===== src/rtl/btn_reader_if.sv =====
// Button reader bus: raw button inputs in, debounced level and event pulses out.
// The reader drives through the slave modport; the master side supplies raw buttons.
interface btn_reader_if #(
  parameter int N_BTN = 4
);
  logic [N_BTN-1:0] btn_i;
  logic [N_BTN-1:0] level_o;
  logic [N_BTN-1:0] press_o;
  logic [N_BTN-1:0] release_o;
  logic [N_BTN-1:0] long_o;

  modport master (
    output btn_i,
    input  level_o, press_o, release_o, long_o
  );

  modport slave (
    input  btn_i,
    output level_o, press_o, release_o, long_o
  );
endinterface


===== src/rtl/btn_reader.sv =====
// Pushbutton reader: 2-flop synchroniser, shared millisecond tick prescaler and a
// per-button debounce FSM producing a clean level plus press/release/long pulses.
// Optional macro BTN_REPEAT_EN adds auto-repeat press pulses while a button is held.
//
// state        | meaning
// IDLE         | released, waiting for a press
// PRESS_WAIT   | input high, counting stable ticks before accepting the press
// PRESSED      | accepted press, counting ticks towards the long-press pulse
// HELD         | long press reported (or release bounce recovered), waiting for release
// RELEASE_WAIT | input low, counting stable ticks before accepting the release
module btn_reader #(
  parameter int N_BTN       = 4,
  parameter int TICK_DIV    = 50000,
  parameter int DEBOUNCE_MS = 20,
  parameter int LONG_MS     = 1000,
  parameter int REPEAT_MS   = 200
) (
  input  logic         clk_50_i,
  input  logic         rst_i,
  btn_reader_if.slave  btn
);

  localparam int PW    = (TICK_DIV > 1) ? $clog2(TICK_DIV) : 1;
  localparam int MAX_A = (LONG_MS > DEBOUNCE_MS) ? LONG_MS : DEBOUNCE_MS;
  localparam int MAX_T = (MAX_A > REPEAT_MS) ? MAX_A : REPEAT_MS;
  localparam int TW    = $clog2(MAX_T + 1);

  typedef enum logic [2:0] {
    IDLE         = 3'd0,
    PRESS_WAIT   = 3'd1,
    PRESSED      = 3'd2,
    HELD         = 3'd3,
    RELEASE_WAIT = 3'd4
  } state_t;

  logic [N_BTN-1:0] sync_a;
  logic [N_BTN-1:0] sync_b;
  logic [PW-1:0]    pre_cnt;
  logic             tick;

  logic [N_BTN-1:0] level_v;
  logic [N_BTN-1:0] press_v;
  logic [N_BTN-1:0] release_v;
  logic [N_BTN-1:0] long_v;

  // Two-flop synchroniser; reset value means "released"
  always_ff @(posedge clk_50_i or posedge rst_i) begin
    if (rst_i) begin
      sync_a <= '0;
      sync_b <= '0;
    end else begin
      sync_a <= btn.btn_i;
      sync_b <= sync_a;
    end
  end

  // Free-running shared prescaler, wraps at TICK_DIV-1
  always_ff @(posedge clk_50_i or posedge rst_i) begin
    if (rst_i) begin
      pre_cnt <= '0;
    end else if (pre_cnt == PW'(TICK_DIV - 1)) begin
      pre_cnt <= '0;
    end else begin
      pre_cnt <= pre_cnt + PW'(1);
    end
  end

  assign tick = (pre_cnt == PW'(TICK_DIV - 1));

  for (genvar g = 0; g < N_BTN; g++) begin : g_btn
    state_t        state, state_n;
    logic [TW-1:0] tcnt, tcnt_n;
    logic          sb;
    logic          level_r, press_r, release_r, long_r;
    logic          press_n, release_n, long_n, level_n;

    assign sb = sync_b[g];

    // State, tick counter and registered outputs
    always_ff @(posedge clk_50_i or posedge rst_i) begin
      if (rst_i) begin
        state     <= IDLE;
        tcnt      <= '0;
        level_r   <= 1'b0;
        press_r   <= 1'b0;
        release_r <= 1'b0;
        long_r    <= 1'b0;
      end else begin
        state     <= state_n;
        tcnt      <= tcnt_n;
        level_r   <= level_n;
        press_r   <= press_n;
        release_r <= release_n;
        long_r    <= long_n;
      end
    end

    // Next-state, tick counting and pulse decode
    always_comb begin
      state_n   = state;
      tcnt_n    = tcnt;
      press_n   = 1'b0;
      release_n = 1'b0;
      long_n    = 1'b0;
      case (state)
        IDLE: begin
          if (sb) state_n = PRESS_WAIT;
        end
        PRESS_WAIT: begin
          if (!sb) begin
            state_n = IDLE;
          end else if (tick) begin
            if (tcnt == TW'(DEBOUNCE_MS - 1)) begin
              state_n = PRESSED;
              press_n = 1'b1;
            end else begin
              tcnt_n = tcnt + TW'(1);
            end
          end
        end
        PRESSED: begin
          if (!sb) begin
            state_n = RELEASE_WAIT;
          end else if (tick) begin
            if (tcnt == TW'(LONG_MS - 1)) begin
              state_n = HELD;
              long_n  = 1'b1;
            end else begin
              tcnt_n = tcnt + TW'(1);
            end
          end
        end
        HELD: begin
          if (!sb) begin
            state_n = RELEASE_WAIT;
          end
`ifdef BTN_REPEAT_EN
          else if (tick) begin
            if (tcnt == TW'(REPEAT_MS - 1)) begin
              press_n = 1'b1;
              tcnt_n  = '0;
            end else begin
              tcnt_n = tcnt + TW'(1);
            end
          end
`endif
        end
        RELEASE_WAIT: begin
          // Bounce back high resumes HELD so long/press are never re-reported
          if (sb) begin
            state_n = HELD;
          end else if (tick) begin
            if (tcnt == TW'(DEBOUNCE_MS - 1)) begin
              state_n   = IDLE;
              release_n = 1'b1;
            end else begin
              tcnt_n = tcnt + TW'(1);
            end
          end
        end
        default: state_n = IDLE;
      endcase
      if (state_n != state) tcnt_n = '0;
      level_n = (state_n == PRESSED) || (state_n == HELD) || (state_n == RELEASE_WAIT);
    end

    assign level_v[g]   = level_r;
    assign press_v[g]   = press_r;
    assign release_v[g] = release_r;
    assign long_v[g]    = long_r;
  end

  assign btn.level_o   = level_v;
  assign btn.press_o   = press_v;
  assign btn.release_o = release_v;
  assign btn.long_o    = long_v;

endmodule


===== src/flat_wrapper.sv =====
// flat-port wrapper written by rule: the top's interface ports become plain ports
module btn_reader_flat 
#(
  parameter int N_BTN       = 4,
  parameter int TICK_DIV    = 50000,
  parameter int DEBOUNCE_MS = 20,
  parameter int LONG_MS     = 1000,
  parameter int REPEAT_MS   = 200
)
  (clk_50_i, rst_i, btn_btn_i, btn_level_o, btn_press_o, btn_release_o, btn_long_o);
  btn_reader_if #(.N_BTN(N_BTN)) btn_i ();
  input  logic clk_50_i;
  input  logic rst_i;
  input wire logic [$bits(btn_i.btn_i)-1:0] btn_btn_i;
  output wire logic [$bits(btn_i.level_o)-1:0] btn_level_o;
  output wire logic [$bits(btn_i.press_o)-1:0] btn_press_o;
  output wire logic [$bits(btn_i.release_o)-1:0] btn_release_o;
  output wire logic [$bits(btn_i.long_o)-1:0] btn_long_o;
  assign btn_i.btn_i = btn_btn_i;
  assign btn_level_o = btn_i.level_o;
  assign btn_press_o = btn_i.press_o;
  assign btn_release_o = btn_i.release_o;
  assign btn_long_o = btn_i.long_o;
  btn_reader #(.N_BTN(N_BTN), .TICK_DIV(TICK_DIV), .DEBOUNCE_MS(DEBOUNCE_MS), .LONG_MS(LONG_MS), .REPEAT_MS(REPEAT_MS)) u_core (.clk_50_i(clk_50_i), .rst_i(rst_i), .btn(btn_i));
endmodule

===== config.mk =====
export PLATFORM = ihp-sg13g2
export DESIGN_NAME = btn_reader_flat
export DESIGN_NICKNAME = d
export VERILOG_FILES = /design/src/rtl/btn_reader_if.sv /design/src/rtl/btn_reader.sv /design/src/flat_wrapper.sv
export SDC_FILE = /design/constraint.sdc
export NUM_CORES = 1
export LEC_CHECK = 0
export BUFFER_PORTS_ARGS = -buffer_cell sg13g2_buf_2
export CAP_MARGIN = 25
export CORE_MARGIN = 25
export CORE_UTILIZATION = 55
export DETAILED_ROUTE_END_ITERATION = 7
export PLACE_DENSITY = 0.75
export SYNTH_ARGS = -nofsm -noshare
export SYNTH_HDL_FRONTEND = slang
export SYNTH_SLANG_ARGS = --single-unit

===== constraint.sdc =====
create_clock -name clk_50_i -period 2.25 [get_ports clk_50_i]
set_clock_uncertainty 0.1 [all_clocks]
set_input_delay 0.1125 -clock clk_50_i [delete_from_list [all_inputs] [get_ports clk_50_i]]
set_output_delay 0.1125 -clock clk_50_i [all_outputs]
set_load 0.05 [all_outputs]

# Word-level counts from Yosys, hierarchy flattened
# Index checks and enable logic that the tools add are counted.
# totals
input_bits	6
out_inout_bits	16
word_cells	238
reg_bits	92
# op_classes
n_mux	125
addsub	5
n_reduce_logical	20
n_eq_ne	61
# ops
operator	n
10-bit 2-to-1 mux	32
3-bit 2-to-1 mux	44
10-bit one-hot mux with 3 select lines	4
3-bit one-hot mux with 5 select lines	4
3-bit by 2-bit equality test with 1-bit output (second input constant)	16
10-bit by 1-bit adder with 10-bit output (second input constant)	4
10-bit equality test (second input constant)	4
10-bit by 5-bit equality test with 1-bit output (second input constant)	4
1-bit 2-to-1 mux	40
3-bit by 1-bit != test with 1-bit output (second input constant)	12
3-bit equality test (second input constant)	8
3-bit != test (second input constant)	8
6-bit AND reduction	4
16-bit by 1-bit adder with 16-bit output (second input constant)	1
16-bit equality test (second input constant)	1
16-bit 2-to-1 mux	1
4-bit nonzero test	4
3-bit by 1-bit equality test with 1-bit output (second input constant)	4
3-bit logical NOT	4
3-bit != test	4
1-bit logical OR	8

# Longest topological paths before layout
# Gate-level depths: netlist of the first run.
# depth
depth_word	8
depth_mapped	11
depth_no_buf	6

# Worst setup path after synthesis of the first run
# No wires, ideal clock.
# synth_path
path_kind	register -> register
startpoint	reg u_core.pre_cnt[0]
endpoint	reg u_core.g_btn[1].tcnt[6]
arrival_time_ns	1.251
path_stages_with_launch	11
required_ns	2.031
slack_ns	0.780
setup_ns	0.119
n_path_buf	4
period_less_slack_ns	1.470
cell_sequence	dfrbpq_1 buf_8 nand4_1 buf_4 or3_1 buf_4 or4_1 a221oi_1 a21o_1 buf_8 nor2_1
# synth_via
elab_chain_cells	7
word_cells_on_any_way	21
cone_classes	eq/ne (7); mux (12); reduce/logical (2)
# synth_rtl
element	line	text
start: declaration	btn_reader.sv:38	logic [PW-1:0] pre_cnt;
start signal: assignment	btn_reader.sv:64	pre_cnt <= pre_cnt + PW'(1);
16-bit equality test *	btn_reader.sv:68	assign tick = (pre_cnt == PW'(TICK_DIV - 1));
3-bit 2-to-1 mux (on tied branches)	btn_reader.sv:152, btn_reader.sv:112, btn_reader.sv:124	
3-bit 2-to-1 mux (on tied branches)	btn_reader.sv:150, btn_reader.sv:110, btn_reader.sv:122	
3-bit one-hot mux with 5 select lines	btn_reader.sv:105	case (state)
3-bit != test	btn_reader.sv:163	if (state_n != state) tcnt_n = '0;
3-bit != test (no source line) (tied with other cells)	n/a	
6-bit AND reduction (no source line)	n/a	
end signal: assignment	btn_reader.sv:90	tcnt <= tcnt_n;
end: declaration	btn_reader.sv:72	logic [TW-1:0] tcnt, tcnt_n;
# Mark *: on every way between the ends. The rest lies on a longest branch, timed or not. The select of a mux whose other input is x is not followed.
# A chain may end at the register's enable or synchronous reset.

# Worst setup path in the final report of the first run
# layout_path
startpoint	reg u_core.pre_cnt[0]
endpoint	reg u_core.g_btn[1].tcnt[2]
# Same word-level chain as after synthesis.

==> results of run 1 <==
-- registers in the layout (all words and copies together), names as in the netlist --
| name | cells |
|---|---|
| u_core.g_btn.release_r | 4 |
| u_core.g_btn.level_r | 4 |
| u_core.sync_a | 4 |
| u_core.g_btn.state | 12 |
| u_core.g_btn.press_r | 4 |
| u_core.g_btn.tcnt | 40 |
| u_core.sync_b | 4 |
| u_core.g_btn.long_r | 4 |
| u_core.pre_cnt | 16 |
-- worst register-to-register path, stage by stage (launching register included) --
cell and delay (ps):
dfrbpq_1 230, nand4_1 300, or3_1 360, or4_1 250, a221oi_1 160, a21o_1 130
buf_1 170, nor2_1 80
-- Yosys cell counts, types with 12 or more instances --
master    count  area (sq um)
nor3_1       22           200
or3_1        12           152
xnor2_1      37           537
nor2b_1      13           118
dfrbpq_1     92          4510
nand2b_1     17           154
o21ai_1      28           254
nor2_1       63           457
buf_1        37           269
nand4_1      15           163
inv_1        23           125
a21oi_1      25           227
nand3_1      17           154
nor4_1       18           196
and2_1       18           163
nand2_1      30           218
-- final cells by class --
cell class              count  area [sq um]
repair buffers             64           539
flip-flops and latches     92          4510
clock buffers              17           392
clock inverters             4          21.8
inverters                  23           125
fillers                   818          6470
multi-input cells         379          3870
-- cell families after synthesis --
| group | count (synthesis) | share of synthesized area |
|---|---|---|
| xor gates and xnor gates | 46 | 0.0737 |
| DFF | 92 | 0.498 |
| buffers and inverters | 80 | 0.0746 |
| AOI/OAI and AO/OA | 64 | 0.0681 |
| and+or+nand+nor | 269 | 0.286 |
-- power by group --
part           total (W)  switching (W)  internal [W]
combinational  0.0000825      0.0000546     0.0000278
sequential       0.00221     0.00000587       0.00220
clock           0.000946       0.000404      0.000542
-- worst min-delay path by stage --
stage	cells past startpoint	end	slack [ps]	startpoint
final	2	u_core.g_btn[0].release_r	30	rst_i
after global routing	2	u_core.g_btn[0].level_r	30	rst_i
after CTS	2	u_core.g_btn[0].release_r	20	rst_i
after detailed placement	0	u_core.sync_b[1]	80	u_core.sync_a[1]
after global placement	0	u_core.sync_b[3]	80	u_core.sync_a[3]
after floorplan	0	u_core.sync_a[0]	40	btn_btn_i[0]
-- per-stage QoR --
stage                     total power, W  hold WS [ps]   util  area [sq um]  instances
after floorplan                  0.00230          44.7      -          9050        551
after global placement           0.00231          83.9  0.564          8980        554
after detailed placement         0.00231          84.2  0.564          8980        554
after CTS                        0.00326          20.3  0.594          9460        579
after global routing             0.00332          26.8  0.594          9460        579
final                            0.00324          27.2  0.594          9460        579
-- metal layers --
layer,routed length (um),up-vias,part of all wire
Metal4,334,0,0.024
Metal5,0,-,0
Metal3,5770,82,0.42
Metal1,-,1976,-
Metal2,7740,1733,0.56
==> impl_metrics.yaml, run 1 <==
sta:
  post-route-min-period_ps: 1890
  setup_slack_ps: 357
  tightest_slew_ps: 392
  rsz0062_at_grt: "false"
  hold_violations: 0
  relSlewSlack: 0.843
  finalSetupViolCount: 0
  period_share: 0.841
  fin_tns_setup_ps: 0
  max_freq_mhz: 528
  report.final.slew_viol_count: 0
  drv_fanout: 1
power:
  ir_worst_vdd_mv: 3.68
  p_per_area_nw_per_um2: 343
  leakagePower_nw: 450
synthesis:
  synthFlopType: "dfrbpq_1"
  syn-instance-count: 551
  syn_nets: 557
  yosysSeqAreaShare: 0.498
  synth_cell_types: 32
  yosysWarnings: 1
  syn_area_sq_um: 9050
  ys_seq_elements: 92
  syn_area_per_cell_sq_um: 16.4
worst_setup_path:
  crit_buf_inv: 1
  crit_type: "flip-flop to flip-flop"
  r2r-start: "u_core.pre_cnt[0]"
  end_kind: "flip-flop"
  path_depth: 7
  cp_slowest_cell: "or3_1"
  startpoint_type: "flip-flop"
  r2r_cells: 7
  crit_path_end: "u_core.g_btn[1].tcnt[2]"
  rr_endpoint: "u_core.g_btn[1].tcnt[2]"
  worstSetupStartpoint: "u_core.pre_cnt[0]"
  crit_arrival_ps: 2010
  critPathMaxFanout: 8
  reg2reg_slack_ps: 360
  crit_required_ps: 2370
  path_delay_family: "simple AND/OR/NAND/NOR gates"
  path_cells: "nand4_1 > or3_1 > or4_1 > a221oi_1 > a21o_1 > buf_1 > nor2_1"
  critPathMaxStageDelay_ps: 350
global_route:
  use_metal3: 0.0911
  grt_util_all_layers: 0.0621
  antenna_found_initial: 0
  grt_first_pass_wirelength_um: 23100
  use_metal4: 0
  grt_busiest_layer: "Metal2"
  grt_overflow: 0
  grt_pass1_vias: 3800
  grtUsagemetal2: 0.166
  grt_max_degree: 17
clock_network:
  postCtsSetupBuffers: 0
  cts-root-buf: "buf_4"
  clock_latency_ps: 340
  cts_hold_buffers: 4
  clk_path_buf_depth: 2
  numCtsBuffers: 17
  cts.sinks: 92
  clkSlewWorstSetupHoldPaths_ps: 30
  cts_resized: 0
  cts_tree: "done"
  htree_num_levels: 4
layout:
  final_cell_mix: "92 x dfrbpq_1, 63 x nor2_1, 39 x buf_1"
  n_antenna_cell: 0
  synthToLayoutAreaGrowth_pct: 4.45
  drive_gt1_frac: 0.0881
  nets: 583
  mostFrequentLayoutCell: "dfrbpq_1"
drt:
  dr.first_iter.drc_count: 236
  dr.pass1.iters: 4
  drtAntennaViolNets: 0
  wl_um: 13800
  wl_per_cell_um: 23.9
  viasPerCell: 6.55
  vias: 3791
  drcViolationCount: 0
floorplan:
  initial_core_util: 0.568
  die_area_sq_um: 31800
  core-area_sq_um: 15900
  io_pins: 22
  taps: 0
  dieWidth_um: 178
  die_h_um: 178
  rows: 33
placed_design:
  io_buffers: 21
  dp_hpwl_um: 10300
  routabilityCongestion: 0.484
  pre_cts_ws_ps: 355
status:
  failed_checks: "max-fanout violations"
  status: "finished, violations left"
min_path:
  worstHoldPathType: "input port to asynchronous set/reset pin"
run:
  cap_viol_max_count: 0
Power figures use the tool's default switching activity.
==> run 2, diff against run 1 <==
--- a/config.mk
+++ b/config.mk
@@ -10,7 +10,7 @@
 export CORE_MARGIN = 25
 export CORE_UTILIZATION = 55
 export DETAILED_ROUTE_END_ITERATION = 7
-export PLACE_DENSITY = 0.75
+export PLACE_DENSITY = 0.78
 export SYNTH_ARGS = -nofsm -noshare
 export SYNTH_HDL_FRONTEND = slang
 export SYNTH_SLANG_ARGS = --single-unit
==> constraint.sdc (replaced) <==
create_clock -name clk_50_i -period 1.6 [get_ports clk_50_i]
set_clock_uncertainty 0.1 [all_clocks]
set_input_delay 0.08 -clock clk_50_i [delete_from_list [all_inputs] [get_ports clk_50_i]]
set_output_delay 0.08 -clock clk_50_i [all_outputs]
set_load 0.05 [all_outputs]
==> impl_metrics.yaml, run 2 (synthesis results as in run 1) <==
sta:
  post-route-min-period_ps: 1520
  setup_slack_ps: 75.1
  finalSetupViolCount: 0
  drv_fanout: 1
  relSlewSlack: 0.890
  report.final.slew_viol_count: 0
  period_share: 0.953
  tightest_slew_ps: 277
  hold_violations: 0
  rsz0062_at_grt: "true"
  max_freq_mhz: 656
worst_setup_path:
  crit_required_ps: 1710
  r2r-start: "u_core.pre_cnt[1]"
  crit_type: "flip-flop to flip-flop"
  end_kind: "flip-flop"
  crit_arrival_ps: 1640
  r2r_cells: 8
  rr_endpoint: "u_core.g_btn[3].tcnt[9]"
  critPathMaxFanout: 8
  reg2reg_slack_ps: 80
  startpoint_type: "flip-flop"
layout:
  seqCellArea_sq_um: 4510
  multi_input_area_sq_um: 3940
  nets: 628
  largest_register_ffs: 40
  n_antenna_cell: 0
  final_cell_mix: "89 x dfrbpq_1, 64 x buf_1, 62 x nor2_1"
  largest_register: "u_core.g_btn.tcnt"
  fillers: 778
  largestRegisters: "u_core.g_btn.tcnt: 40 flops, u_core.pre_cnt: 16 flops, u_core.g_btn.state: 12 flops"
  mostFrequentLayoutCell: "dfrbpq_1"
  drive_gt1_frac: 0.133
  synthToLayoutAreaGrowth_pct: 10.3
placed_design:
  io_buffers: 21
  dp_hpwl_um: 10700
  routabilityCongestion: 0.486
  pre_cts_ws_ps: -10.5
global_route:
  grt_pass1_vias: 3928
  antenna_found_initial: 0
  grt_first_pass_wirelength_um: 23400
  grt_max_degree: 17
  grt_overflow: 0
  grt_util_all_layers: 0.0625
clock_network:
  cts.sinks: 92
  htree_num_levels: 4
  numCtsBuffers: 17
  cts-root-buf: "buf_4"
  clock_latency_ps: 330
  clkSlewWorstSetupHoldPaths_ps: 30
  cts_tree: "done"
  clk_path_buf_depth: 2
power:
  leakagePower_nw: 427
  p_per_area_nw_per_um2: 456
  total_power_w: 0.00456
  ir_worst_vdd_mv: 6.13
floorplan:
  taps: 0
  die_h_um: 178
  core-area_sq_um: 15900
  dieWidth_um: 178
  initial_core_util: 0.568
  io_pins: 22
  die_area_sq_um: 31800
  rows: 33
drt:
  dr.pass1.iters: 4
  wl_per_cell_um: 22.9
  drtAntennaViolNets: 0
  dr.first_iter.drc_count: 173
  viasPerCell: 6.43
  drcViolationCount: 0
  vias: 4012
  wl_um: 14300
status:
  failed_checks: "max-fanout violations"
  status: "finished, violations left"
run:
  cap_viol_max_count: 0
min_path:
  worstHoldPathType: "flip-flop to flip-flop"
  hold-path-endpoint: "u_core.sync_b[0]"
  hold_depth: 0
  hold_start: "u_core.sync_a[0]"
## run 2: cell type report
class | count | area share
flip-flops and latches | 92 | 0.452
multi-input cells | 379 | 0.394
repair buffers | 109 | 0.100
clock buffers | 17 | 0.0392
inverters | 23 | 0.0127
clock inverters | 4 | 0.00218
## run 2: worst max-delay path, cell delays in order (launching register included)
cell      delay, ps
dfrbpq_1        180
nand4_1         150
or3_1           210
buf_4           120
nor3_2          150
a21oi_1         100
nor3_1          180
buf_4           170
nor2_1           50
## run 2: metal layers
metal	global-route usage	routed length [um]	vias up	share of wire
Metal1	-	-	2070	-
Metal2	0.162	7900	1829	0.55
Metal3	0.0946	5820	113	0.41
Metal4	0.00158	574	0	0.040
Metal5	0	0	-	0
## run 2: per-stage QoR
| stage | std cells | instance area, sq um | TNS (ps) | hold slack, ps | utilization |
|---|---|---|---|---|---|
| 6_report | 624 | 9990 | 0 | 94.5 | 0.627 |
| 5_1_grt | 624 | 9990 | -286 | 67.9 | 0.627 |
| 4_1_cts | 607 | 9760 | -40.4 | 90.9 | 0.613 |
| 3_5_place_dp | 581 | 9270 | -15.6 | 71.3 | 0.582 |
| 3_3_place_gp | 581 | 9270 | 0 | 71.0 | 0.582 |
| 2_1_floorplan | 551 | 9060 | 0 | 12.2 | - |
## run 2: worst max path at each step
stage,start,endpoint,cells after the start
after global routing,u_core.pre_cnt[5],u_core.g_btn[3].tcnt[1],8
final,u_core.pre_cnt[1],u_core.g_btn[3].tcnt[9],8
after global placement,u_core.pre_cnt[3],u_core.g_btn[1].tcnt[9],8
after CTS,u_core.pre_cnt[3],u_core.g_btn[1].tcnt[9],8
after floorplan,u_core.pre_cnt[0],u_core.g_btn[1].tcnt[6],10
after detailed placement,u_core.pre_cnt[3],u_core.g_btn[1].tcnt[9],8
## run 2: power breakdown
part	switching (W)	total, W	internal, W
combinational	0.0000797	0.000134	0.0000544
clock	0.000551	0.00131	0.000760
sequential	0.00000828	0.00311	0.00310
## run 2: what timing repair did
item                                    4_1_cts  5_1_grt
pin swaps                                     0       18
endpoints found under the hold margin         8        0
setup buffers                                 0       17
gates resized for setup                       0       21
hold buffers                                  5        0
endpoints found under the setup margin        2       44
==> run 3, diff against run 2 <==
--- a/config.mk
+++ b/config.mk
@@ -10,6 +10,7 @@
 export CORE_MARGIN = 25
 export CORE_UTILIZATION = 55
 export DETAILED_ROUTE_END_ITERATION = 7
+export MAX_ROUTING_LAYER = Metal4
 export PLACE_DENSITY = 0.78
 export SYNTH_ARGS = -nofsm -noshare
 export SYNTH_HDL_FRONTEND = slang
==> impl_metrics.yaml, run 3 (synthesis results as in run 1) <==
run:
  cap_viol_max_count: 0
worst_setup_path:
  crit_buf_inv: 2
  path_delay_family: "simple AND/OR/NAND/NOR gates"
  path_cells: "nand4_1 > buf_2 > nor3_2 > nand2_2 > buf_4 > nor4_1 > xnor2_1 > nor2_1"
  startpoint_type: "flip-flop"
  critPathMaxStageDelay_ps: 220
  crit_arrival_ps: 1650
  crit_required_ps: 1720
  critPathMaxFanout: 8
  crit_type: "flip-flop to flip-flop"
  end_kind: "flip-flop"
  cp_slowest_cell: "nor4_1"
clock_network:
  clock_latency_ps: 340
  cts-root-buf: "buf_4"
  clkSlewWorstSetupHoldPaths_ps: 40
  cts.sinks: 92
  cts_tree: "done"
  numCtsBuffers: 17
  htree_num_levels: 4
  clk_path_buf_depth: 2
floorplan:
  die_area_sq_um: 31800
  dieWidth_um: 178
  rows: 33
  taps: 0
  core-area_sq_um: 15900
  initial_core_util: 0.568
  die_h_um: 178
  io_pins: 22
drt:
  dr.first_iter.drc_count: 202
  routed-wl-metal4_um: 499
  viasPerCell: 6.40
  wl_per_cell_um: 23.0
  drcViolationCount: 0
  top_layer: "Metal4"
  metal2_length_um: 8020
  wl_metal3_um: 5850
  dr.pass1.iters: 4
  wl_um: 14400
  drtAntennaViolNets: 0
  vias: 3994
sta:
  post-route-min-period_ps: 1530
  drv_fanout: 1
  period_share: 0.956
  hold_violations: 0
  tightest_slew_ps: 278
  max_freq_mhz: 654
  finalSetupViolCount: 0
  rsz0062_at_grt: "true"
  relSlewSlack: 0.889
  report.final.slew_viol_count: 0
power:
  p_per_area_nw_per_um2: 456
  ir_worst_vdd_mv: 6.13
  leakagePower_nw: 427
layout:
  drive_gt1_frac: 0.133
  fillers: 778
  nets: 628
  seqCellArea_sq_um: 4510
  n_antenna_cell: 0
  largestRegisters: "u_core.g_btn.tcnt: 40 flops, u_core.pre_cnt: 16 flops, u_core.g_btn.state: 12 flops"
  final_area_sq_um: 9990
  multi_input_area_sq_um: 3940
  synthToLayoutAreaGrowth_pct: 10.3
  mostFrequentLayoutCell: "dfrbpq_1"
  final_cell_mix: "89 x dfrbpq_1, 64 x buf_1, 62 x nor2_1"
  largest_register_ffs: 40
  stdcell_count: 624
  largest_register: "u_core.g_btn.tcnt"
status:
  status: "finished, violations left"
  failed_checks: "max-fanout violations"
global_route:
  grt_overflow: 0
  antenna_found_initial: 0
  grt_util_all_layers: 0.0868
  grt_max_degree: 17
  grt_pass1_vias: 3935
  grt_first_pass_wirelength_um: 23500
placed_design:
  dp_hpwl_um: 10700
  io_buffers: 21
  routabilityCongestion: 0.598
  placed_area_sq_um: 9270
  dp_cells: 581
min_path:
  worstHoldPathType: "flip-flop to flip-flop"
[run 3: cell counts in the layout (fill, tap and decap cells not counted)]
No cell type changed its count.
[run 3: worst paths after layout]
kind,startpoint,end,slack [ps],cells past startpoint
min in group asynchronous,rst_i,u_core.sync_a[3],280,3
max in group asynchronous,rst_i,u_core.g_btn[1].tcnt[5],660,5
hold reg to reg,u_core.sync_a[0],u_core.sync_b[0],90,0
setup / recovery,u_core.pre_cnt[1],u_core.g_btn[3].tcnt[6],70,8
hold / removal,u_core.sync_a[0],u_core.sync_b[0],90,0
setup reg to reg,u_core.pre_cnt[1],u_core.g_btn[3].tcnt[6],70,8
[run 3: area by class of cell]
class	count	area share
clock buffers	17	0.0392
clock inverters	4	0.00218
inverters	23	0.0127
multi-input cells	379	0.394
flip-flops and latches	92	0.452
repair buffers	109	0.100
[run 3: what timing repair did]
item | 4_1_cts | 5_1_grt
hold endpoints to repair | 8 | 0
setup buffers | 0 | 17
hold buffers | 5 | 0
setup endpoints to repair | 2 | 44
pin swaps | 0 | 18
gates resized for setup | 0 | 21
[run 3: metal layers]
| metal | track usage | up-vias |
|---|---|---|
| Metal1 | - | 2072 |
| Metal2 | 0.162 | 1825 |
| Metal3 | 0.0948 | 97 |
| Metal4 | 0.00158 | 0 |
| Metal5 | - | - |
[run 3: where the power goes]
group,total [W],internal [W],switching (W)
sequential,0.00311,0.00310,0.00000820
clock,0.00131,0.000761,0.000553
combinational,0.000134,0.0000544,0.0000796
total,0.00456,0.00392,0.000641
[run 3: metrics by stage]
stage | setup WS (ps) | power, W | hold WS (ps) | util | TNS [ps]
final | 71.2 | 0.00456 | 94.6 | 0.627 | 0
after global routing | -32.7 | 0.00469 | 67.9 | 0.627 | -284
after CTS | -21.3 | 0.00459 | 90.9 | 0.613 | -40.4
after detailed placement | -10.5 | 0.00326 | 71.3 | 0.582 | -15.6
after global placement | 41.4 | 0.00326 | 71.0 | 0.582 | 0
after floorplan | 130 | 0.00322 | 12.2 | - | 0
